==> config.mk <==
export PLATFORM = ihp-sg13g2
export DESIGN_NAME = hsv_core_commit_reorder
export DESIGN_NICKNAME = d
export VERILOG_FILES = /design/src/rtl/hsv_core_commit_reorder.sv
export SDC_FILE = /design/constraint.sdc
export NUM_CORES = 2
export LEC_CHECK = 0
export BUFFER_PORTS_ARGS = -buffer_cell sg13g2_buf_2
export CORE_UTILIZATION = 33
export DETAILED_ROUTE_END_ITERATION = 10
export SLEW_MARGIN = 20
export SYNTH_ARGS = -nofsm -noshare
export SYNTH_HDL_FRONTEND = slang
export SYNTH_SLANG_ARGS = --single-unit
==> constraint.sdc <==
create_clock -name clk_core -period 2.9 [get_ports clk_core]
set_input_delay 0.29 -clock clk_core [delete_from_list [all_inputs] [get_ports clk_core]]
set_output_delay 0.29 -clock clk_core [all_outputs]
set_load 0.03 [all_outputs]
==> src/rtl/hsv_core_commit_reorder.sv <==
// -----------------------------------------------------------------------------
// hsv_core_commit_reorder
//
// In-order commit buffer. Execution units deliver results tagged with an
// instruction token in any order; entries are parked in a slot chosen by the
// low token bits and released to the commit stage strictly in token order,
// starting from token 0 after reset or flush.
//
// Ports
//   clk_core    core clock
//   rst_core_n  asynchronous active-low reset (same effect as flush)
//   flush       synchronous clear of all state, head token returns to 0
//   in_valid    per-unit result valid                     [NumUnits]
//   in_ready    per-unit accept                           [NumUnits]
//   in_token    per-unit token, unit i at [i*TokenWidth +: TokenWidth]
//   in_data     per-unit payload, unit i at [i*DataWidth +: DataWidth]
//   out_valid   head entry present
//   out_ready   commit stage accepts the head
//   out_token   token of the head entry (the head counter)
//   out_data    payload of the head entry
//   occupancy   number of filled slots (0..Depth)
// -----------------------------------------------------------------------------
package hsv_core_commit_reorder_pkg;

  // Payload carried from execute to commit; opaque to the reorder buffer.
  typedef struct packed {
    logic [31:0] pc;
    logic [31:0] rd_value;
    logic [4:0]  rd_addr;
    logic        rd_write;
    logic        trap;
  } commit_data_t;

endpackage

module hsv_core_commit_reorder
  import hsv_core_commit_reorder_pkg::*;
#(
  parameter int NumUnits   = 4,
  parameter int Depth      = 16,
  parameter int TokenWidth = 8,
  parameter int DataWidth  = $bits(commit_data_t)
) (
  input  logic                             clk_core,
  input  logic                             rst_core_n,
  input  logic                             flush,
  input  logic [NumUnits-1:0]              in_valid,
  output logic [NumUnits-1:0]              in_ready,
  input  logic [NumUnits*TokenWidth-1:0]   in_token,
  input  logic [NumUnits*DataWidth-1:0]    in_data,
  output logic                             out_valid,
  input  logic                             out_ready,
  output logic [TokenWidth-1:0]            out_token,
  output logic [DataWidth-1:0]             out_data,
  output logic [$clog2(Depth+1)-1:0]       occupancy
);

  localparam int SlotW = $clog2(Depth);
  localparam int OccW  = $clog2(Depth + 1);

  // ---------------------------------------------------------------------------
  // State
  // ---------------------------------------------------------------------------
  logic [Depth-1:0]      r_valid;
  logic [DataWidth-1:0]  r_data [Depth];
  logic [TokenWidth-1:0] r_head;
  logic [OccW-1:0]       r_occ;

  // ---------------------------------------------------------------------------
  // Per-unit decode: slot index and window membership
  // ---------------------------------------------------------------------------
  logic [TokenWidth-1:0] w_token     [NumUnits];
  logic [TokenWidth-1:0] w_dist      [NumUnits];
  logic [SlotW-1:0]      w_slot      [NumUnits];
  logic [NumUnits-1:0]   w_in_window;
  logic [NumUnits-1:0]   w_ready;
  logic [NumUnits-1:0]   w_accept;
  logic [SlotW-1:0]      w_head_slot;
  logic                  w_pop;
  logic [OccW-1:0]       w_acc_cnt;
  logic [Depth-1:0]      w_valid_next;

  assign w_head_slot = r_head[SlotW-1:0];

  // NOTE: every signal written in an always_comb gets a default assignment
  // before any conditional update, so no path leaves it holding a value and
  // no latch is inferred.
  always_comb begin
    w_in_window = '0;
    for (int i = 0; i < NumUnits; i++) begin
      w_token[i] = in_token[i*TokenWidth +: TokenWidth];
      w_slot[i]  = w_token[i][SlotW-1:0];
      // Modulo distance from the head; the extra bit keeps the compare
      // correct when Depth equals the full token space.
      w_dist[i]  = w_token[i] - r_head;
      w_in_window[i] = ({1'b0, w_dist[i]} < (TokenWidth + 1)'(Depth));
    end
  end

  // Ready uses only registered state, this unit's token and the valids of
  // lower-index units (which win a shared slot); never its own valid.
  always_comb begin
    w_ready = '0;
    for (int i = 0; i < NumUnits; i++) begin
      w_ready[i] = w_in_window[i] && !r_valid[w_slot[i]] && !flush;
      for (int j = 0; j < i; j++) begin
        if (in_valid[j] && (w_slot[j] == w_slot[i])) begin
          w_ready[i] = 1'b0;
        end
      end
    end
  end

  assign in_ready = w_ready;
  assign w_accept = in_valid & w_ready;

  // ---------------------------------------------------------------------------
  // Head / commit side
  // ---------------------------------------------------------------------------
  assign out_valid = r_valid[w_head_slot];
  assign out_data  = r_data[w_head_slot];
  assign out_token = r_head;
  assign occupancy = r_occ;

  assign w_pop = out_valid && out_ready && !flush;

  // A pop only hits a full slot and an accept only an empty one, so the
  // clear and the sets below never target the same bit in one cycle.
  always_comb begin
    w_valid_next = r_valid;
    w_acc_cnt    = '0;
    if (w_pop) begin
      w_valid_next[w_head_slot] = 1'b0;
    end
    for (int i = 0; i < NumUnits; i++) begin
      if (w_accept[i]) begin
        w_valid_next[w_slot[i]] = 1'b1;
        w_acc_cnt               = w_acc_cnt + OccW'(1);
      end
    end
  end

  // NOTE: clocked state is updated only with non-blocking assignments so all
  // registers sample their inputs from the same pre-edge values.
  always_ff @(posedge clk_core or negedge rst_core_n) begin
    if (!rst_core_n) begin
      r_valid <= '0;
      r_head  <= '0;
      r_occ   <= '0;
    end else if (flush) begin
      r_valid <= '0;
      r_head  <= '0;
      r_occ   <= '0;
    end else begin
      r_valid <= w_valid_next;
      r_head  <= r_head + TokenWidth'(w_pop);
      r_occ   <= r_occ + w_acc_cnt - OccW'(w_pop);
    end
  end

  // NOTE: payload storage has no reset; a slot's data is only observed while
  // its valid bit is set, and leaving it unreset lets it map onto plain RAM.
  always_ff @(posedge clk_core) begin
    for (int i = 0; i < NumUnits; i++) begin
      if (w_accept[i]) begin
        r_data[w_slot[i]] <= in_data[i*DataWidth +: DataWidth];
      end
    end
  end

endmodule

# Word level (Yosys, flattened, before mapping)
# Memory sizes are Yosys's and may differ from the RTL's.
# Cells that the tools add are included.
# W data, S select, Z words.
[word_totals]
word_cells = 113
memories = 1
ramBits = 1136
output_inout_bits = 89
inputBits = 324
register_bits = 29
[memory_table]
columns = ["memory", "words", "width", "rd", "rd_clocked_by_memory_dff", "wr", "line_no", "rtl"]
rows = [
  ["r_data", 16, 71, 1, 0, 4, "65", "logic [DataWidth-1:0] r_data [Depth];"],
]
[op_classes]
order_cmp = 14
eq_ne = 6
reduce_logical = 26
n_mux = 46
add_sub_neg = 10
bitwise_logic = 7
[op_table]
columns = ["operator", "n"]
rows = [
  ["$mux W16", 6],
  ["$or A16 B16 Y16", 4],
  ["$lt A8 B5 Y1 const B", 4],
  ["$sub A8 B8 Y8", 4],
  ["$lt A4 B5 Y1 const B", 5],
  ["$mux W1", 25],
  ["$eq A4 B4 Y1", 6],
  ["$logic_and A1 B1 Y1", 21],
  ["$bmux W1 S4", 5],
  ["$demux W1 S4", 5],
  ["$ge A4 B1 Y1 const B", 5],
  ["$mux W5", 4],
  ["$and A16 B16 Y16", 1],
  ["$not A16 Y16", 1],
  ["$add A5 B1 Y5 const B", 3],
  ["$add A8 B1 Y8", 1],
  ["$mux W8", 1],
  ["$add A5 B5 Y5", 1],
  ["$logic_not A1 Y1", 5],
  ["$sub A5 B1 Y5", 1],
  ["$and A4 B4 Y4", 1],
]

# Longest topological paths before layout
[depth]
word_depth = 19
ltp_mapped = 21
mapped_depth_nobuf = 12

# Worst setup path after synthesis
# No wires, ideal clock.
[synth_timing]
path_kind = "register -> register"
startpoint = "register r_head[7] (netlist: out_token[7])"
endpoint = "register r_occ[3] (netlist: occupancy[3])"
period_less_slack_ns = 2.415
setup_ns = 0.122
t_required_ns = 2.778
path_buffers = 6
arrival_time_ns = 2.294
stages_incl_launch_ff = 18
setup_slack_ns = 0.485
path_cell_list = "dfrbpq_1 > buf_8 > xor2_1 > a21o_1 > a221oi_1 > nand4_1 > buf_2 > nor4_2 > buf_8 > buf_16 > a22oi_1 > a221oi_1 > buf_2 > a221oi_1 > buf_4 > or3_2 > a221oi_1 > mux2_1"
[synth_between]
elab_chain_len = 15
elab_cells_between_ends = 33
cone_classes = "add/sub (9); order compare (4); mux (11); bitwise (1); reduce/logical (8)"
[synth_rtl]
columns = ["element", "line_no", "rtl"]
rows = [
  ["start, declared", "66", "logic [TokenWidth-1:0] r_head;"],
  ["start signal, assigned", "156", "r_head <= r_head + TokenWidth'(w_pop);"],
  ["$sub A8 B8 Y8", "95", "w_dist[i] = w_token[i] - r_head;"],
  ["$lt A8 B5 Y1", "96", "w_in_window[i] = ({1'b0, w_dist[i]} < (TokenWidth + 1)'(Depth));"],
  ["$logic_and A1 B1 Y1 (2 in series)", "105", "w_ready[i] = w_in_window[i] && !r_valid[w_slot[i]] && !flush;"],
  ["$and A4 B4 Y4 (*)", "115", "assign w_accept = in_valid & w_ready;"],
  ["$mux W1", "136", "if (w_accept[i]) begin"],
  ["$add A5 B1 Y5", "138", "w_acc_cnt = w_acc_cnt + OccW'(1);"],
  ["$mux W5", "136", ""],
  ["$add A5 B1 Y5", "138", ""],
  ["$mux W5", "136", ""],
  ["$add A5 B1 Y5", "138", ""],
  ["$mux W5 (*)", "136", ""],
  ["$add A5 B5 Y5 (*)", "157", "r_occ <= r_occ + w_acc_cnt - OccW'(w_pop);"],
  ["$sub A5 B1 Y5 (*)", "157", ""],
  ["$mux W5 (*)", "150", "end else if (flush) begin"],
  ["end signal, assigned", "157", ""],
  ["end, declared", "67", "logic [OccW-1:0] r_occ;"],
]
# Mark *: on every way between the ends. The rest lies on a longest branch, timed or not.

==> impl_metrics.ini <==
[detailed_routing]
routed_wl_microns = 579000
vias = 90700
wl_per_cell_microns = 45.2
drt-initial-drc-count = 9011
via_per_inst = 7.08
ant_nets = 0
drc = 0
firstDrtPassIters = 6

[floorplanning]
initial_core_util_pct = 33.2
n_tap_cell = 0
die_area_sq_um = 533000
die_h_microns = 730
placementRows = 183
die_w_microns = 730
ioPinCount = 413
core_area_sq_um = 480000

[critical_path]
path_class = flop to flop
cp.arrival_ns = 3.09
required_ns = 3.22
critPathMaxFanout = 8
setup.worst_path.end_class = flop
cp-start-kind = flop

[global_route]
grt_pass1_wl_microns = 791000
grt_usage_pct = 13.4
grt_max_degree = 17
antenna_found_initial = 38
grt_pass1_vias = 85800
gr-total-overflow = 0

[synth]
synth-xor-area-share_pct = 0.482
yosysWarnings = 1
synth-compound-area-share_pct = 20.0
synth_cell_type_count = 41
syn_inst = 10200
syn-cell-area_sq_um = 159000
ys_ff_latch = 1165
ys_seq_area_share_pct = 35.8
syn_avg_cell_area_sq_um = 15.7
synth_simple_gate_area_share_pct = 16.1
synth.area.mux_share_pct = 17.2
synth_comb_area_leader = compound AO/OA/AOI/OAI gates
synth_flop_cell = dfrbpq_1

[finish]
fillers = 29200
final_area_sq_um = 195000
layout.cells.non_filler = 12800
area_growth_pct = 22.6
nNetsFinal = 13100
final_layout_size_suffix_gt1_share_pct = 14.4

[power_and_ir_drop]
irDropWorstVdd_v = 0.0115
p_int_w = 0.0376
clockPowerShare_pct = 34.6
leakage_nw = 19200
p_switching_w = 0.00947
power.density_nw_per_um2 = 241
power_frac_comb_pct = 10.5
swShare_pct = 20.1
p_seq_share_pct = 54.9

[clock_network]
clock_latency_ns = 0.46
cts_inserted_buffers = 195
cts_max_level = 5
clockBufferDepth = 4
tritoncts = done
cts_root_buffer = buf_16
path_clk_slew_ns = 0.03
clock_sinks = 1165

[sta]
worst_slew_pin_slew_ns = 0.493
fin_crit_ns = 2.78
hold_violations = 0
setup_viol = 0
slew_headroom_pct = 80.3
drv_fanout = 3
finalMaxSlewViolations = 0
fin_worst_skew_ns = 0.0170
fmax_ghz = 0.360
fin_crit_sh_pct = 95.8

[run_status]
outcome = finished, violations left
violations = fanout limit

[run]
maxCapViolCount = 0

[placed_design]
routabilityCongestion = 0.575
hpwl_microns = 467000
io_buffers = 412
dpl-instance-area_sq_um = 185000
placedCellCount = 12500

[min_path]
hold_path_class = input pin to flop
[metrics by stage]
stage | power [W] | util (%) | TNS (ns) | setup slack, ns | hold slack (ns)
after floorplan | 0.0289 | - | 0 | 0.485 | 0.281
after global placement | 0.0306 | 38.4 | -18.97 | -0.314 | 0.289
after detailed placement | 0.0307 | 38.4 | -19.43 | -0.323 | 0.293
after CTS | 0.0468 | 40.6 | 0 | 0.000610 | 0.00211
after global routing | 0.0481 | 40.7 | -0.0291 | -0.0216 | 0.00625
final | 0.0471 | 40.7 | 0 | 0.121 | 0.110
[final cells by class]
type	instances	area [sq um]	share of cell area, %
inverters	37	225	0.115
diodes	13	70.8	0.0362
repair buffers	2938	34600	17.7
flip-flops and latches	1165	57100	29.2
clock buffers	210	9500	4.86
tie cells	1136	8240	4.22
multi-input cells	7304	85700	43.9
[routing by layer]
metal	routed length, microns	GRT usage, %	vias to the layer above
Metal5	6220	0.479	-
Metal4	55100	1.62	417
Metal3	268000	22.7	6090
Metal2	249000	29.4	42400
Metal1	-	-	41800
[cell usage after synthesis, types with 33 or more instances]
| master | instances | area [sq um] |
|---|---|---|
| a21oi_1 | 1823 | 16500 |
| a221oi_1 | 1002 | 14500 |
| and2_1 | 577 | 5230 |
| buf_1 | 894 | 6490 |
| buf_2 | 366 | 3320 |
| buf_4 | 274 | 3980 |
| buf_8 | 107 | 2520 |
| dfrbpq_1 | 1165 | 57100 |
| mux2_1 | 722 | 13100 |
| mux4_1 | 375 | 14300 |
| nand2_1 | 1031 | 7480 |
| nand2b_1 | 33 | 299 |
| nor2_1 | 1357 | 9850 |
| nor3_1 | 90 | 816 |
| o21ai_1 | 55 | 499 |
[path summary, 6_finish.rpt]
kind / from / to / slack [ns] / cells after the start
max in group asynchronous: rst_core_n / occupancy[1] / 2.07 / 3
worst max register to register: out_token[0] / r_data[9][48] / 0.12 / 16
worst min register to register: r_data[2][50] / r_data[2][50] / 0.30 / 2
min in group asynchronous: rst_core_n / out_token[5] / 0.49 / 2
worst max-delay path: out_token[0] / r_data[9][48] / 0.12 / 16
worst min-delay path: in_data[248] / r_data[0][35] / 0.11 / 3
[power by group through the flow]
| stage | Clock [W] | Sequential [W] | Combinational, W |
|---|---|---|---|
| 6_report | 0.0163 | 0.0258 | 0.00492 |
| 5_1_grt | 0.0168 | 0.0260 | 0.00537 |
| 4_1_cts | 0.0162 | 0.0258 | 0.00481 |
| 3_5_place_dp | 0 | 0.0260 | 0.00473 |
| 3_3_place_gp | 0 | 0.0259 | 0.00464 |
| 2_1_floorplan | 0 | 0.0256 | 0.00330 |
[critical path: stages, from the launching register on]
cell      delay [ns]
dfrbpq_1        0.27
buf_2           0.18
nand2b_1        0.09
nand2_1         0.05
a221oi_1        0.10
or3_1           0.20
a21o_1          0.18
nor2_2          0.14
nand2_2         0.15
buf_1           0.19
nor3_2          0.15
buf_2           0.18
buf_4           0.17
buf_1           0.28
and2_1          0.16
a221oi_1        0.05
a21oi_1         0.12
[placed cells by master, fill, tap and decap left out, types with 55 or more instances in the layout]
master,instances
buf_4,221
o21ai_1,55
buf_8,434
tiehi,1136
nor3_1,86
buf_16,278
mux2_1,722
and2_1,577
buf_2,842
a221oi_1,1002
nor2_1,1356
nand2_1,1028
buf_1,1327
mux4_1,375
a21oi_1,1823
dfrbpq_1,1163
[timing repair]
action,4_1_cts,5_1_grt
setup buffers,1,11
pin swaps,1,8
hold buffers,46,0
setup endpoints to repair,196,692
gates resized for setup,74,41
endpoints found under the hold margin,62,0
[logic make-up after synthesis]
group	count (synthesis)
compound gates	2904
xor+xnor	53
buf+inv	1682
flops	1165
mux	1097
other cells	1
simple gates	3250
[flip-flops by register name, summed over array words and instances (netlist names)]
name,flops
r_data,1136
r_valid,16
out_token,8
occupancy,5
(Power assumes the default switching activity.)
